`src/rtl/tone_sequencer_if.sv`:
```
// Transport, score-memory and playback signals of tone_sequencer.
// master = the sequencer itself, slave = the surrounding system.
interface tone_sequencer_if #(
  parameter int AW = 6
);
  logic          tick_i;
  logic          play_i;
  logic          stop_i;
  logic          pause_i;
  logic          loop_i;
  logic [AW-1:0] score_addr_o;
  logic [11:0]   score_data_i;
  logic [5:0]    note_idx_o;
  logic          gate_o;
  logic          busy_o;
  logic          done_o;

  modport master (
    input  tick_i, play_i, stop_i, pause_i, loop_i, score_data_i,
    output score_addr_o, note_idx_o, gate_o, busy_o, done_o
  );

  modport slave (
    output tick_i, play_i, stop_i, pause_i, loop_i, score_data_i,
    input  score_addr_o, note_idx_o, gate_o, busy_o, done_o
  );
endinterface

```
`src/rtl/tone_sequencer.sv`:
```
// Score-walking playback controller with play/stop/pause/loop transport.
// Define TONE_SEQUENCER_GAP_EN to insert a one-tick silent GAP after each non-rest event.
module tone_sequencer #(
  parameter int AW        = 6,
  parameter int SCORE_LEN = 64
) (
  input  logic             clk_i,
  input  logic             rst_i,
  tone_sequencer_if.master bus
);

  typedef enum logic [2:0] {
    IDLE,
    FETCH,
    LOAD,
    PLAY,
`ifdef TONE_SEQUENCER_GAP_EN
    GAP,
`endif
    DONE
  } state_t;

  state_t        state_q, state_d;
  logic [AW-1:0] addr_q, addr_d;
  logic [5:0]    note_q, note_d;
  logic          gate_q, gate_d;
  logic          rest_q, rest_d;
  logic [3:0]    cnt_q, cnt_d;
  logic          busy_q, done_q;
  logic          advance;
  logic          last_addr;

  assign last_addr = (addr_q == AW'(SCORE_LEN - 1));

  always_comb begin
    state_d = state_q;
    addr_d  = addr_q;
    note_d  = note_q;
    gate_d  = gate_q;
    rest_d  = rest_q;
    cnt_d   = cnt_q;
    advance = 1'b0;

    if (bus.stop_i) begin
      state_d = IDLE;
      addr_d  = '0;
      gate_d  = 1'b0;
      cnt_d   = '0;
    end else begin
      case (state_q)
        IDLE: begin
          if (bus.play_i) begin
            addr_d  = '0;
            state_d = FETCH;
          end
        end
        FETCH: state_d = LOAD;
        LOAD: begin
          if (bus.score_data_i[11]) begin
            // an end marker at address 0 must finish, or looping would spin forever
            if (bus.loop_i && addr_q != '0) begin
              addr_d  = '0;
              state_d = FETCH;
            end else begin
              gate_d  = 1'b0;
              state_d = DONE;
            end
          end else begin
            note_d  = bus.score_data_i[5:0];
            rest_d  = bus.score_data_i[10];
            gate_d  = ~bus.score_data_i[10];
            cnt_d   = bus.score_data_i[9:6];
            state_d = PLAY;
          end
        end
        PLAY: begin
          if (bus.pause_i) begin
            gate_d = 1'b0;
          end else begin
            gate_d = ~rest_q;
            if (bus.tick_i) begin
              if (cnt_q != '0) begin
                cnt_d = cnt_q - 4'd1;
              end else begin
`ifdef TONE_SEQUENCER_GAP_EN
                if (!rest_q) begin
                  gate_d  = 1'b0;
                  state_d = GAP;
                end else begin
                  advance = 1'b1;
                end
`else
                advance = 1'b1;
`endif
              end
            end
          end
        end
`ifdef TONE_SEQUENCER_GAP_EN
        GAP: begin
          if (!bus.pause_i && bus.tick_i) advance = 1'b1;
        end
`endif
        DONE: begin
          gate_d  = 1'b0;
          state_d = IDLE;
        end
        default: state_d = IDLE;
      endcase

      if (advance) begin
        if (last_addr && !bus.loop_i) begin
          gate_d  = 1'b0;
          state_d = DONE;
        end else begin
          addr_d  = last_addr ? '0 : addr_q + AW'(1);
          state_d = FETCH;
        end
      end
    end
  end

  always_ff @(posedge clk_i or posedge rst_i) begin
    if (rst_i) begin
      state_q <= IDLE;
      addr_q  <= '0;
      note_q  <= '0;
      gate_q  <= 1'b0;
      rest_q  <= 1'b0;
      cnt_q   <= '0;
      busy_q  <= 1'b0;
      done_q  <= 1'b0;
    end else begin
      state_q <= state_d;
      addr_q  <= addr_d;
      note_q  <= note_d;
      gate_q  <= gate_d;
      rest_q  <= rest_d;
      cnt_q   <= cnt_d;
      busy_q  <= (state_d != IDLE);
      done_q  <= (state_d == DONE);
    end
  end

  assign bus.score_addr_o = addr_q;
  assign bus.note_idx_o   = note_q;
  assign bus.gate_o       = gate_q;
  assign bus.busy_o       = busy_q;
  assign bus.done_o       = done_q;

endmodule
```
`src/flat_wrapper.sv`:
```
// flat-port wrapper written by rule: the top's interface ports become plain ports
module tone_sequencer_flat 
#(
  parameter int AW        = 6,
  parameter int SCORE_LEN = 64
)
  (clk_i, rst_i, bus_tick_i, bus_play_i, bus_stop_i, bus_pause_i, bus_loop_i, bus_score_data_i, bus_score_addr_o, bus_note_idx_o, bus_gate_o, bus_busy_o, bus_done_o);
  tone_sequencer_if #(.AW(AW)) bus_i ();
  input  logic clk_i;
  input  logic rst_i;
  input wire logic [$bits(bus_i.tick_i)-1:0] bus_tick_i;
  input wire logic [$bits(bus_i.play_i)-1:0] bus_play_i;
  input wire logic [$bits(bus_i.stop_i)-1:0] bus_stop_i;
  input wire logic [$bits(bus_i.pause_i)-1:0] bus_pause_i;
  input wire logic [$bits(bus_i.loop_i)-1:0] bus_loop_i;
  input wire logic [$bits(bus_i.score_data_i)-1:0] bus_score_data_i;
  output wire logic [$bits(bus_i.score_addr_o)-1:0] bus_score_addr_o;
  output wire logic [$bits(bus_i.note_idx_o)-1:0] bus_note_idx_o;
  output wire logic [$bits(bus_i.gate_o)-1:0] bus_gate_o;
  output wire logic [$bits(bus_i.busy_o)-1:0] bus_busy_o;
  output wire logic [$bits(bus_i.done_o)-1:0] bus_done_o;
  assign bus_i.tick_i = bus_tick_i;
  assign bus_i.play_i = bus_play_i;
  assign bus_i.stop_i = bus_stop_i;
  assign bus_i.pause_i = bus_pause_i;
  assign bus_i.loop_i = bus_loop_i;
  assign bus_i.score_data_i = bus_score_data_i;
  assign bus_score_addr_o = bus_i.score_addr_o;
  assign bus_note_idx_o = bus_i.note_idx_o;
  assign bus_gate_o = bus_i.gate_o;
  assign bus_busy_o = bus_i.busy_o;
  assign bus_done_o = bus_i.done_o;
  tone_sequencer #(.AW(AW), .SCORE_LEN(SCORE_LEN)) u_core (.clk_i(clk_i), .rst_i(rst_i), .bus(bus_i));
endmodule
```
`config.mk`:
```
export PLATFORM = ihp-sg13g2
export DESIGN_NAME = tone_sequencer_flat
export DESIGN_NICKNAME = d
export VERILOG_FILES = /design/src/rtl/tone_sequencer_if.sv /design/src/rtl/tone_sequencer.sv /design/src/flat_wrapper.sv
export SDC_FILE = /design/constraint.sdc
export NUM_CORES = 1
export LEC_CHECK = 0
export BUFFER_PORTS_ARGS = -buffer_cell sg13g2_buf_2
export CAP_MARGIN = 20
export CORE_MARGIN = 20
export CORE_UTILIZATION = 45
export DETAILED_ROUTE_END_ITERATION = 10
export PLACE_DENSITY_LB_ADDON = 0.15
export SYNTH_ARGS = -nofsm -noshare
export SYNTH_HDL_FRONTEND = slang
export SYNTH_SLANG_ARGS = --single-unit
```
`constraint.sdc`:
```
create_clock -name clk_i -period 2.05 [get_ports clk_i]
set_input_delay 0.1025 -clock clk_i [delete_from_list [all_inputs] [get_ports clk_i]]
set_output_delay 0.1025 -clock clk_i [all_outputs]
set_load 0.01 [all_outputs]
```
==> results of run 1 <==
cells by family after synthesis:
kind of cell / synth area share [%]
and+or+nand+nor: 25.4
muxes: 8.13
AOI/OAI and AO/OA: 14.5
buffers and inverters: 3.58
DFF: 48.3
worst max-delay path, stage by stage, from the launching register on:
cell and delay [ps]:
dfrbpq_1 210, buf_1 140, and4_2 230, nand4_1 270, a221oi_1 250, nor2_1 90
nor3_2 80
area by class of cell:
cell class              instances  share of cell area (%)
multi-input cells             102                    40.7
flip-flops and latches         22                    40.9
inverters                       8                    1.65
clock inverters                 2                   0.413
repair buffers                 41                    13.6
clock buffers                   5                    2.75
Yosys cell counts (3+ instances only):
| cell type | number | area share, % |
|---|---|---|
| a21oi_1 | 15 | 6.1 |
| a22oi_1 | 3 | 1.5 |
| buf_1 | 5 | 1.6 |
| dfrbpq_1 | 22 | 48 |
| inv_1 | 8 | 2.0 |
| mux2_1 | 10 | 8.1 |
| nand2_1 | 4 | 1.3 |
| nand2b_1 | 11 | 4.5 |
| nand3b_1 | 3 | 1.7 |
| nand4_1 | 4 | 2.0 |
| nor2_1 | 14 | 4.6 |
| nor3_1 | 5 | 2.0 |
| nor4_1 | 3 | 1.5 |
| o21ai_1 | 14 | 5.7 |
power by group:
group	switching, mW	internal (mW)
registers	0.0198	0.652
clock network	0.0950	0.0928
logic	0.0613	0.0696
total	0.176	0.815
placed cells by master, fill, tap and decap left out:
cell      instances
nand2_1           4
or3_1             2
buf_2            33
a22oi_1           3
buf_1             8
and4_2            1
nand3b_1          3
a221oi_1          2
nand3_1           1
nor3_1            5
and2_1            2
nand4_1           4
inv_1            10
nand2b_1         11
a21oi_1          15
nor2b_1           2
nor2_1           14
or4_1             1
mux2_1           10
and3_1            1
o21ai_1          14
nor4_1            3
nor4_2            1
nor3_2            2
buf_4             5
dfrbpq_1         22
or2_1             1
worst paths after layout:
check                                                      from                                    to  slack (ps)  cells after the start
max                        u_core.bus.score_addr_o[0]$_DFF_PP0_  u_core.bus.score_addr_o[4]$_DFF_PP0_         660                      6
min                                         bus_score_data_i[9]           u_core.cnt_q[3]$_DFFE_PP0P_         100                      3
max reg2reg                u_core.bus.score_addr_o[0]$_DFF_PP0_  u_core.bus.score_addr_o[4]$_DFF_PP0_         660                      6
min reg2reg                u_core.bus.note_idx_o[5]$_DFFE_PP0P_  u_core.bus.note_idx_o[5]$_DFFE_PP0P_         320                      1
max in group asynchronous                                 rst_i           u_core.bus.gate_o$_DFF_PP0_        1390                      4
min in group asynchronous                                 rst_i  u_core.bus.note_idx_o[0]$_DFFE_PP0P_         140                      2
registers in the layout, indices dropped and copies added, names as in the netlist:
register                 flops
u_core.bus.busy_o            1
u_core.bus.done_o            1
u_core.bus.gate_o            1
u_core.bus.note_idx_o        6
u_core.bus.score_addr_o      6
u_core.cnt_q                 4
u_core.rest_q                1
u_core.state_q               2
per-stage QoR:
| step | instances | worst slack, ps | power (mW) | cell area, um^2 | hold WS [ps] |
|---|---|---|---|---|---|
| final | 180 | 662 | 0.991 | 2640 | 101 |
| after global routing | 180 | 489 | 1.03 | 2640 | 91.5 |
| after CTS | 180 | 668 | 1.00 | 2640 | 98.8 |
| after detailed placement | 173 | 689 | 0.813 | 2550 | 295 |
| after global placement | 173 | 754 | 0.809 | 2550 | 295 |
| after floorplan | 137 | 853 | 0.747 | 2230 | 163 |
routing by layer:
layer   vias up  share of wire (%)
Metal1      594                  -
Metal2      543                 53
Metal3       33                 43
Metal4        0                4.2
Metal5        -                  0
==> metrics.cfg, run 1 <==
[status]
outcome = finished clean

[worst_setup_path]
required_ps = 2120
startpoint_type = register
path_max_fanout = 6
arrival_ps = 1450
path_class = register to register
cp-end-kind = register

[routing]
drc = 0
dr_wl_metal3_mm = 1.98
drt_first_pass_iters = 4
via_per_inst = 6.50
drt-metal2-wl_mm = 2.43
drtAntennaViolNets = 0
wl_metal4_um = 193
drt_wl_total_mm = 4.61
num_vias = 1170
route.detailed.wl_per_inst_um = 25.6
drtIter0Drc = 101

[synth]
syn_nets = 156
synth_cells = 137
synth.avg_cell_area_um2 = 16.3
ys_seq_area_share_pct = 48.3
ys.flop_type = dfrbpq_1
synth-seq-cells = 22
yosys_warnings = 1
synth.distinct_cells = 25
syn-cell-area_um2 = 2230

[timing]
worstMarginPinSlew_ps = 409
relSlewSlack_pct = 83.7
setup_viol = 0
drv_fanout = 0
fmax_mhz = 721
fin_setup_tns_ps = 0
timing.final.crit_period_ps = 1390
maxSlewViolCount = 0
rsz0062_at_grt = no
timing_hold_violations_final = 0
period_share_pct = 67.7
fin_skew_ps = 4.54

[pwr]
p_per_area_nw_per_um2 = 376
p_leak_nw = 129
ir_drop_v = 0.00349

[grt]
antenna_found_initial = 0
metal4_usage_pct = 0.236
grt_pass1_wl_mm = 7.19
grtUsagemetal3_pct = 7.91
use_metal2_pct = 13.7
grt_start_max_net_pins = 9
grt-ovfl-total = 0
track_usage_pct = 5.27
busiest_layer = Metal2
grt_pass1_vias = 1181

[clocking]
clk_pin_slew_ps = 50
htreeDepth = 2
postCtsSetupBuffers = 0
cts_buffer_depth = 2
worstSkewPairLatency_ps = 190
cts-root-buf = buf_4
ctsHoldBuffers = 0
cts_resized = 0
cts_tree = built
cts.sinks = 22
cts_buffers = 5

[placement]
place.gp.congestion = 0.495
io_buffer_count = 33
hpwl_mm = 3.76

[finish]
diodes = 0
multiInputGateArea_um2 = 1070
fin_util_pct = 58.5
regArea_um2 = 1080
syn_to_final_growth_pct = 18.1
fillers = 251
drive_gt1_share_pct = 23.3
final_nets = 199

[die]
rows = 17
dieArea_um2 = 12200
core_area_um2 = 4500
fp.dieW_um = 110
die_h_um = 110
io_pins = 34
tap_cells = 0
floorplan.initialDensity_pct = 49.6

[hold_path]
hold_path_class = input port to register

[flow_run]
drv_cap = 0

Power figures use the tool's default switching activity.
==> run 2, diff against run 1 <==
==> constraint.sdc (replaced) <==
create_clock -name clk_i -period 1.3 [get_ports clk_i]
set_input_delay 0.065 -clock clk_i [delete_from_list [all_inputs] [get_ports clk_i]]
set_output_delay 0.065 -clock clk_i [all_outputs]
set_load 0.01 [all_outputs]
==> run 2 against run 1 <==
Clock power up 60%. Maximum frequency up 16%. Largest power group unchanged. Worst hold slack worse by 42 ps.
==> metrics.cfg, run 2 (same netlist as run 1, synthesis figures left out) <==
[status]
outcome = finished clean

[timing]
timing.final.crit_period_ps = 1190  ; -195 ps
fin_skew_ps = 5.33  ; +0.798 ps
drv_fanout = 0  ; unchanged
setup_viol = 0  ; unchanged
worstMarginPinSlew_ps = 379  ; -30.1 ps
timing_hold_violations_final = 0  ; unchanged
rsz0062_at_grt = no
whs_ps = 59.5  ; -42.0 ps
period_share_pct = 91.7  ; +24 points
fmax_mhz = 839  ; +16%
relSlewSlack_pct = 84.9  ; +1.2 points
maxSlewViolCount = 0  ; unchanged
fin_setup_tns_ps = 0  ; unchanged

[placement]
hpwl_mm = 3.74  ; -0.46%
io_buffer_count = 33  ; unchanged
place.gp.congestion = 0.494  ; about the same

[die]
tap_cells = 0  ; unchanged
core_area_um2 = 4500  ; unchanged
dieArea_um2 = 12200  ; unchanged
rows = 17  ; unchanged
die_h_um = 110  ; unchanged
floorplan.initialDensity_pct = 49.6  ; unchanged
io_pins = 34  ; unchanged
fp.dieW_um = 110  ; unchanged

[routing]
wl_metal4_um = 73  ; -62%
drtAntennaViolNets = 0  ; unchanged
dr_wl_metal3_mm = 2.01  ; +1.3%
drc = 0  ; unchanged
drt_first_pass_iters = 4  ; unchanged
route.detailed.wl_per_inst_um = 25.4  ; -0.68%
num_vias = 1142  ; -2.4%
via_per_inst = 6.17  ; -5.0%
drt_wl_total_mm = 4.71  ; +2.1%
drtIter0Drc = 89  ; -12%
drt-metal2-wl_mm = 2.63  ; +7.8%

[finish]
diodes = 0  ; unchanged
drive_gt1_share_pct = 22.7  ; -0.63 points
mostFrequentLayoutCell = buf_2
regArea_um2 = 1080  ; unchanged
multiInputGateArea_um2 = 1070  ; unchanged
syn_to_final_growth_pct = 19.8
final_nets = 204  ; +2.5%
final_cell_mix = buf_2, dfrbpq_1, a21oi_1, nor2_1, o21ai_1
fillers = 255  ; +1.6%

[clocking]
postCtsSetupBuffers = 0  ; unchanged
cts_buffer_depth = 2  ; unchanged
worstSkewPairLatency_ps = 190  ; about the same
cts_tree = built
cts.sinks = 22  ; unchanged
cts_resized = 0  ; unchanged
cts_buffers = 5  ; unchanged
cts-root-buf = buf_4
htreeDepth = 2  ; unchanged
clk_pin_slew_ps = 50  ; about the same
ctsHoldBuffers = 0  ; unchanged

[pwr]
p_leak_nw = 125  ; -2.9%
switching_share_pct = 18.1  ; +0.30 points
combPwrFrac_pct = 13.3  ; about the same
power.switching_uw = 284  ; +61%
power_frac_seq_pct = 67.6  ; -0.2 points
intPower_mw = 1.29  ; +58%
ir_drop_v = 0.00370  ; +6.2%
p_per_area_nw_per_um2 = 588  ; +56%
clock_power_share_pct = 19.1  ; about the same

[worst_setup_path]
path_cells = nor4_1 -> nor3_1 -> o21ai_1 -> mux2_1 -> nor2_1
startpoint_type = register
crit_family = simple AND/OR/NAND/NOR gates
max_stage_delay_ps = 290  ; +20 ps
crit_buf_inv = 0  ; -1
path_max_fanout = 6  ; unchanged
arrival_ps = 1260  ; -190 ps
slowest_stage = o21ai_1
path_class = register to register
required_ps = 1370  ; -750 ps
cp-end-kind = register

[grt]
grt_pass1_vias = 1117  ; -5.4%
grt_start_max_net_pins = 9  ; unchanged
track_usage_pct = 5.40  ; +0.13 points
grt_pass1_wl_mm = 7.23  ; +0.50%
grt-ovfl-total = 0  ; unchanged
antenna_found_initial = 0  ; unchanged

[hold_path]
hold_path_class = input port to register

[flow_run]
drv_cap = 0  ; unchanged

-- run 2: cell count changes in the layout (fill, tap and decap cells not counted) --
cell / previous run / this run
buf_1: 8 / 13
-- run 2: worst paths after layout --
kind                                                       from  slack, ps                                    to  cells past startpoint
setup / recovery                    u_core.cnt_q[0]$_DFFE_PP0P_        110           u_core.cnt_q[0]$_DFFE_PP0P_                      5
hold / removal                              bus_score_data_i[9]         60           u_core.cnt_q[3]$_DFFE_PP0P_                      3
setup reg to reg                    u_core.cnt_q[0]$_DFFE_PP0P_        110           u_core.cnt_q[0]$_DFFE_PP0P_                      5
hold reg to reg            u_core.bus.note_idx_o[1]$_DFFE_PP0P_        320  u_core.bus.note_idx_o[1]$_DFFE_PP0P_                      1
max in group asynchronous                                 rst_i        850           u_core.cnt_q[0]$_DFFE_PP0P_                      3
min in group asynchronous                                 rst_i        180           u_core.bus.busy_o$_DFF_PP0_                      2
-- run 2: worst min-delay path, delay by kind of cell --
kind | cells | cell delay (ps)
buffers and inverters | 1 | 60
AOI/OAI and AO/OA | 1 | 50
and+or+nand+nor | 1 | 40
-- run 2: per-layer routing --
metal	up-vias	global-route usage, %	part of all wire (%)
Metal5	-	0	0
Metal4	0	0	1.6
Metal2	522	14.3	56
Metal1	604	-	-
Metal3	16	8.09	43
-- run 2: final cells by class --
type                       count  share of cell area (%)
clock buffer                   5                    2.72
clock inverter                 2                   0.407
sequential                    22                    40.3
inverter                       8                    1.63
timing repair buffer          46                    14.7
multi-input combinational    102                    40.2
-- run 2: stage by stage --
step	instances	area [um^2]	worst slack (ps)	power (mW)	util [%]
floorplan	137	2230	103	1.18	-
global placement	178	2590	152	1.28	57.5
detailed placement	178	2590	148	1.29	57.5
CTS	185	2670	120	1.58	59.3
global route	185	2670	31.9	1.63	59.3
finish	185	2670	108	1.57	59.3
-- run 2: power by group through the flow --
stage | clock network (mW) | logic (mW) | registers, mW
2_1_floorplan | 0 | 0.0992 | 1.08
3_3_place_gp | 0 | 0.206 | 1.07
3_5_place_dp | 0 | 0.212 | 1.07
4_1_cts | 0.306 | 0.212 | 1.06
5_1_grt | 0.334 | 0.227 | 1.07
6_report | 0.300 | 0.208 | 1.06
==> run 3, diff against run 2 <==
--- a/config.mk
+++ b/config.mk
@@ -10,6 +10,7 @@
 export CORE_MARGIN = 20
 export CORE_UTILIZATION = 45
 export DETAILED_ROUTE_END_ITERATION = 10
+export GPL_TIMING_DRIVEN = 0
 export PLACE_DENSITY_LB_ADDON = 0.15
 export SYNTH_ARGS = -nofsm -noshare
 export SYNTH_HDL_FRONTEND = slang
==> run 3 against run 2 <==
Sequential power about the same. Highest routed layer is now Metal5. Utilization up 1.0 points. Combinational power up 2%. Cell count up 2.7%.
==> metrics.cfg, run 3 (same netlist as run 1, synthesis figures left out) <==
[grt]
grt_pass1_vias = 1165  ; +4.3%
track_usage_pct = 5.51  ; +0.12 points
grt-ovfl-total = 0  ; unchanged
antenna_found_initial = 0  ; unchanged
grt_start_max_net_pins = 9  ; unchanged
grt_pass1_wl_mm = 7.46  ; +3.2%

[worst_setup_path]
path_max_fanout = 8  ; +2
cp-end-kind = register
crit_buf_inv = 2  ; +2
slowest_stage = dfrbpq_1
startpoint_type = register
path_cells = nand3b_1 -> buf_2 -> or3_1 -> buf_1 -> nor2_1 -> a22oi_1 -> o21ai_1
worstSetupPathDepth = 7  ; +2
path_class = register to register
max_stage_delay_ps = 250  ; -40 ps
r2r_cells = 7  ; +2
required_ps = 1360  ; about the same
arrival_ps = 1300  ; +40 ps
crit_family = simple AND/OR/NAND/NOR gates

[pwr]
power_frac_seq_pct = 67.3  ; -0.3 points
ir_drop_v = 0.00411  ; +11%
power.switching_uw = 285  ; +0.26%
p_leak_nw = 126  ; +0.38%
clock_power_share_pct = 19.2  ; about the same
combPwrFrac_pct = 13.5  ; +0.2 points
switching_share_pct = 18.1  ; +0.029 points
intPower_mw = 1.29  ; about the same
p_per_area_nw_per_um2 = 578  ; -1.6%

[die]
fp.dieW_um = 110  ; unchanged
die_h_um = 110  ; unchanged
dieArea_um2 = 12200  ; unchanged
io_pins = 34  ; unchanged
tap_cells = 0  ; unchanged
floorplan.initialDensity_pct = 49.6  ; unchanged
core_area_um2 = 4500  ; unchanged
rows = 17  ; unchanged

[timing]
relSlewSlack_pct = 85.3  ; +0.46 points
timing.final.crit_period_ps = 1240  ; +48.8 ps
fin_skew_ps = 2.17  ; -3.17 ps
maxSlewViolCount = 0  ; unchanged
setup_viol = 0  ; unchanged
timing_hold_violations_final = 0  ; unchanged
drv_fanout = 0  ; unchanged
worstMarginPinSlew_ps = 368  ; -11.6 ps
period_share_pct = 95.5  ; +3.8 points
fin_setup_tns_ps = 0  ; unchanged
rsz0062_at_grt = yes
fmax_mhz = 806  ; -3.9%

[placement]
hpwl_mm = 3.82  ; +2.3%
io_buffer_count = 33  ; unchanged
place.gp.congestion = 0.497  ; +0.57%

[routing]
drt_wl_total_mm = 4.88  ; +3.6%
drc = 0  ; unchanged
drt_first_pass_iters = 4  ; unchanged
via_per_inst = 6.28  ; +1.8%
route.detailed.wl_per_inst_um = 25.7  ; +0.91%
drtAntennaViolNets = 0  ; unchanged
drtIter0Drc = 109  ; +22%
num_vias = 1194  ; +4.6%

[finish]
fin_util_pct = 60.4  ; +1.0 points
diodes = 0  ; unchanged
syn_to_final_growth_pct = 21.8
final_cell_mix = buf_2, dfrbpq_1, a21oi_1, nor2_1, o21ai_1
final_nets = 209  ; +2.5%
mostFrequentLayoutCell = buf_2
drive_gt1_share_pct = 24.7  ; +2.0 points
fillers = 246  ; -3.5%

[hold_path]
whs_path_depth = 2  ; -1
hold_path_class = input port to register

[status]
outcome = finished clean

[clocking]
cts.sinks = 22  ; unchanged
cts-root-buf = buf_4
cts_tree = built
cts_buffers = 5  ; unchanged
cts_buffer_depth = 2  ; unchanged
worstSkewPairLatency_ps = 190  ; about the same
htreeDepth = 2  ; unchanged
clk_pin_slew_ps = 50  ; about the same

[flow_run]
drv_cap = 0  ; unchanged

run 3: worst register-to-register path, stage by stage (launching register included):
cell	delay (ps)
dfrbpq_1	250
nand3b_1	150
buf_2	150
or3_1	150
buf_1	140
nor2_1	120
a22oi_1	120
o21ai_1	50
run 3: power by group through the flow:
| stage | logic (mW) | registers (mW) | clock network, mW |
|---|---|---|---|
| after floorplan | 0.0992 | 1.08 | 0 |
| final | 0.212 | 1.06 | 0.302 |
| after detailed placement | 0.214 | 1.07 | 0 |
| after CTS | 0.214 | 1.06 | 0.302 |
| after global placement | 0.204 | 1.07 | 0 |
| after global routing | 0.232 | 1.06 | 0.334 |
run 3: what timing repair did:
action,in CTS,in global routing
gates resized for setup,0,4
cloned,0,0
pin swaps,1,3
setup endpoints to repair,3,10
hold buffers,0,0
setup buffers,1,5
run 3: final cells by class:
class / instances / area [um^2] / area share (%)
multi-input combinational: 102 / 1070 / 39.5
clock buffer: 5 / 72.6 / 2.67
timing repair buffer: 46 / 401 / 14.8
clock inverter: 2 / 10.9 / 0.401
sequential: 22 / 1080 / 39.7
buffer: 5 / 38.1 / 1.40
inverter: 8 / 43.5 / 1.60
run 3: layer usage:
metal / track usage, % / routed length (um)
Metal2: 14.9 / 2810
Metal3: 8.03 / 1990
Metal5: 0 / 12
Metal4: 0 / 70
run 3: metrics by stage:
step	power, mW	worst slack (ps)	area (um^2)	hold slack (ps)	cells
after floorplan	1.18	103	2230	126	137
final	1.57	58.8	2720	62.0	190
after detailed placement	1.29	-125	2580	260	177
after CTS	1.58	33.8	2670	61.0	185
after global routing	1.63	-24.6	2720	51.0	190
after global placement	1.27	-37.7	2530	250	170
run 3: path summary, 6_finish.rpt:
check                                                      from                                   end  slack, ps
setup / recovery                    u_core.bus.done_o$_DFF_PP0_  u_core.bus.score_addr_o[2]$_DFF_PP0_         60
hold reg to reg            u_core.bus.note_idx_o[3]$_DFFE_PP0P_  u_core.bus.note_idx_o[3]$_DFFE_PP0P_        320
hold / removal                                       bus_stop_i           u_core.state_q[1]$_DFF_PP0_         60
min in group asynchronous                                 rst_i           u_core.state_q[1]$_DFF_PP0_        120
setup reg to reg                    u_core.bus.done_o$_DFF_PP0_  u_core.bus.score_addr_o[2]$_DFF_PP0_         60
max in group asynchronous                                 rst_i  u_core.bus.score_addr_o[3]$_DFF_PP0_        660
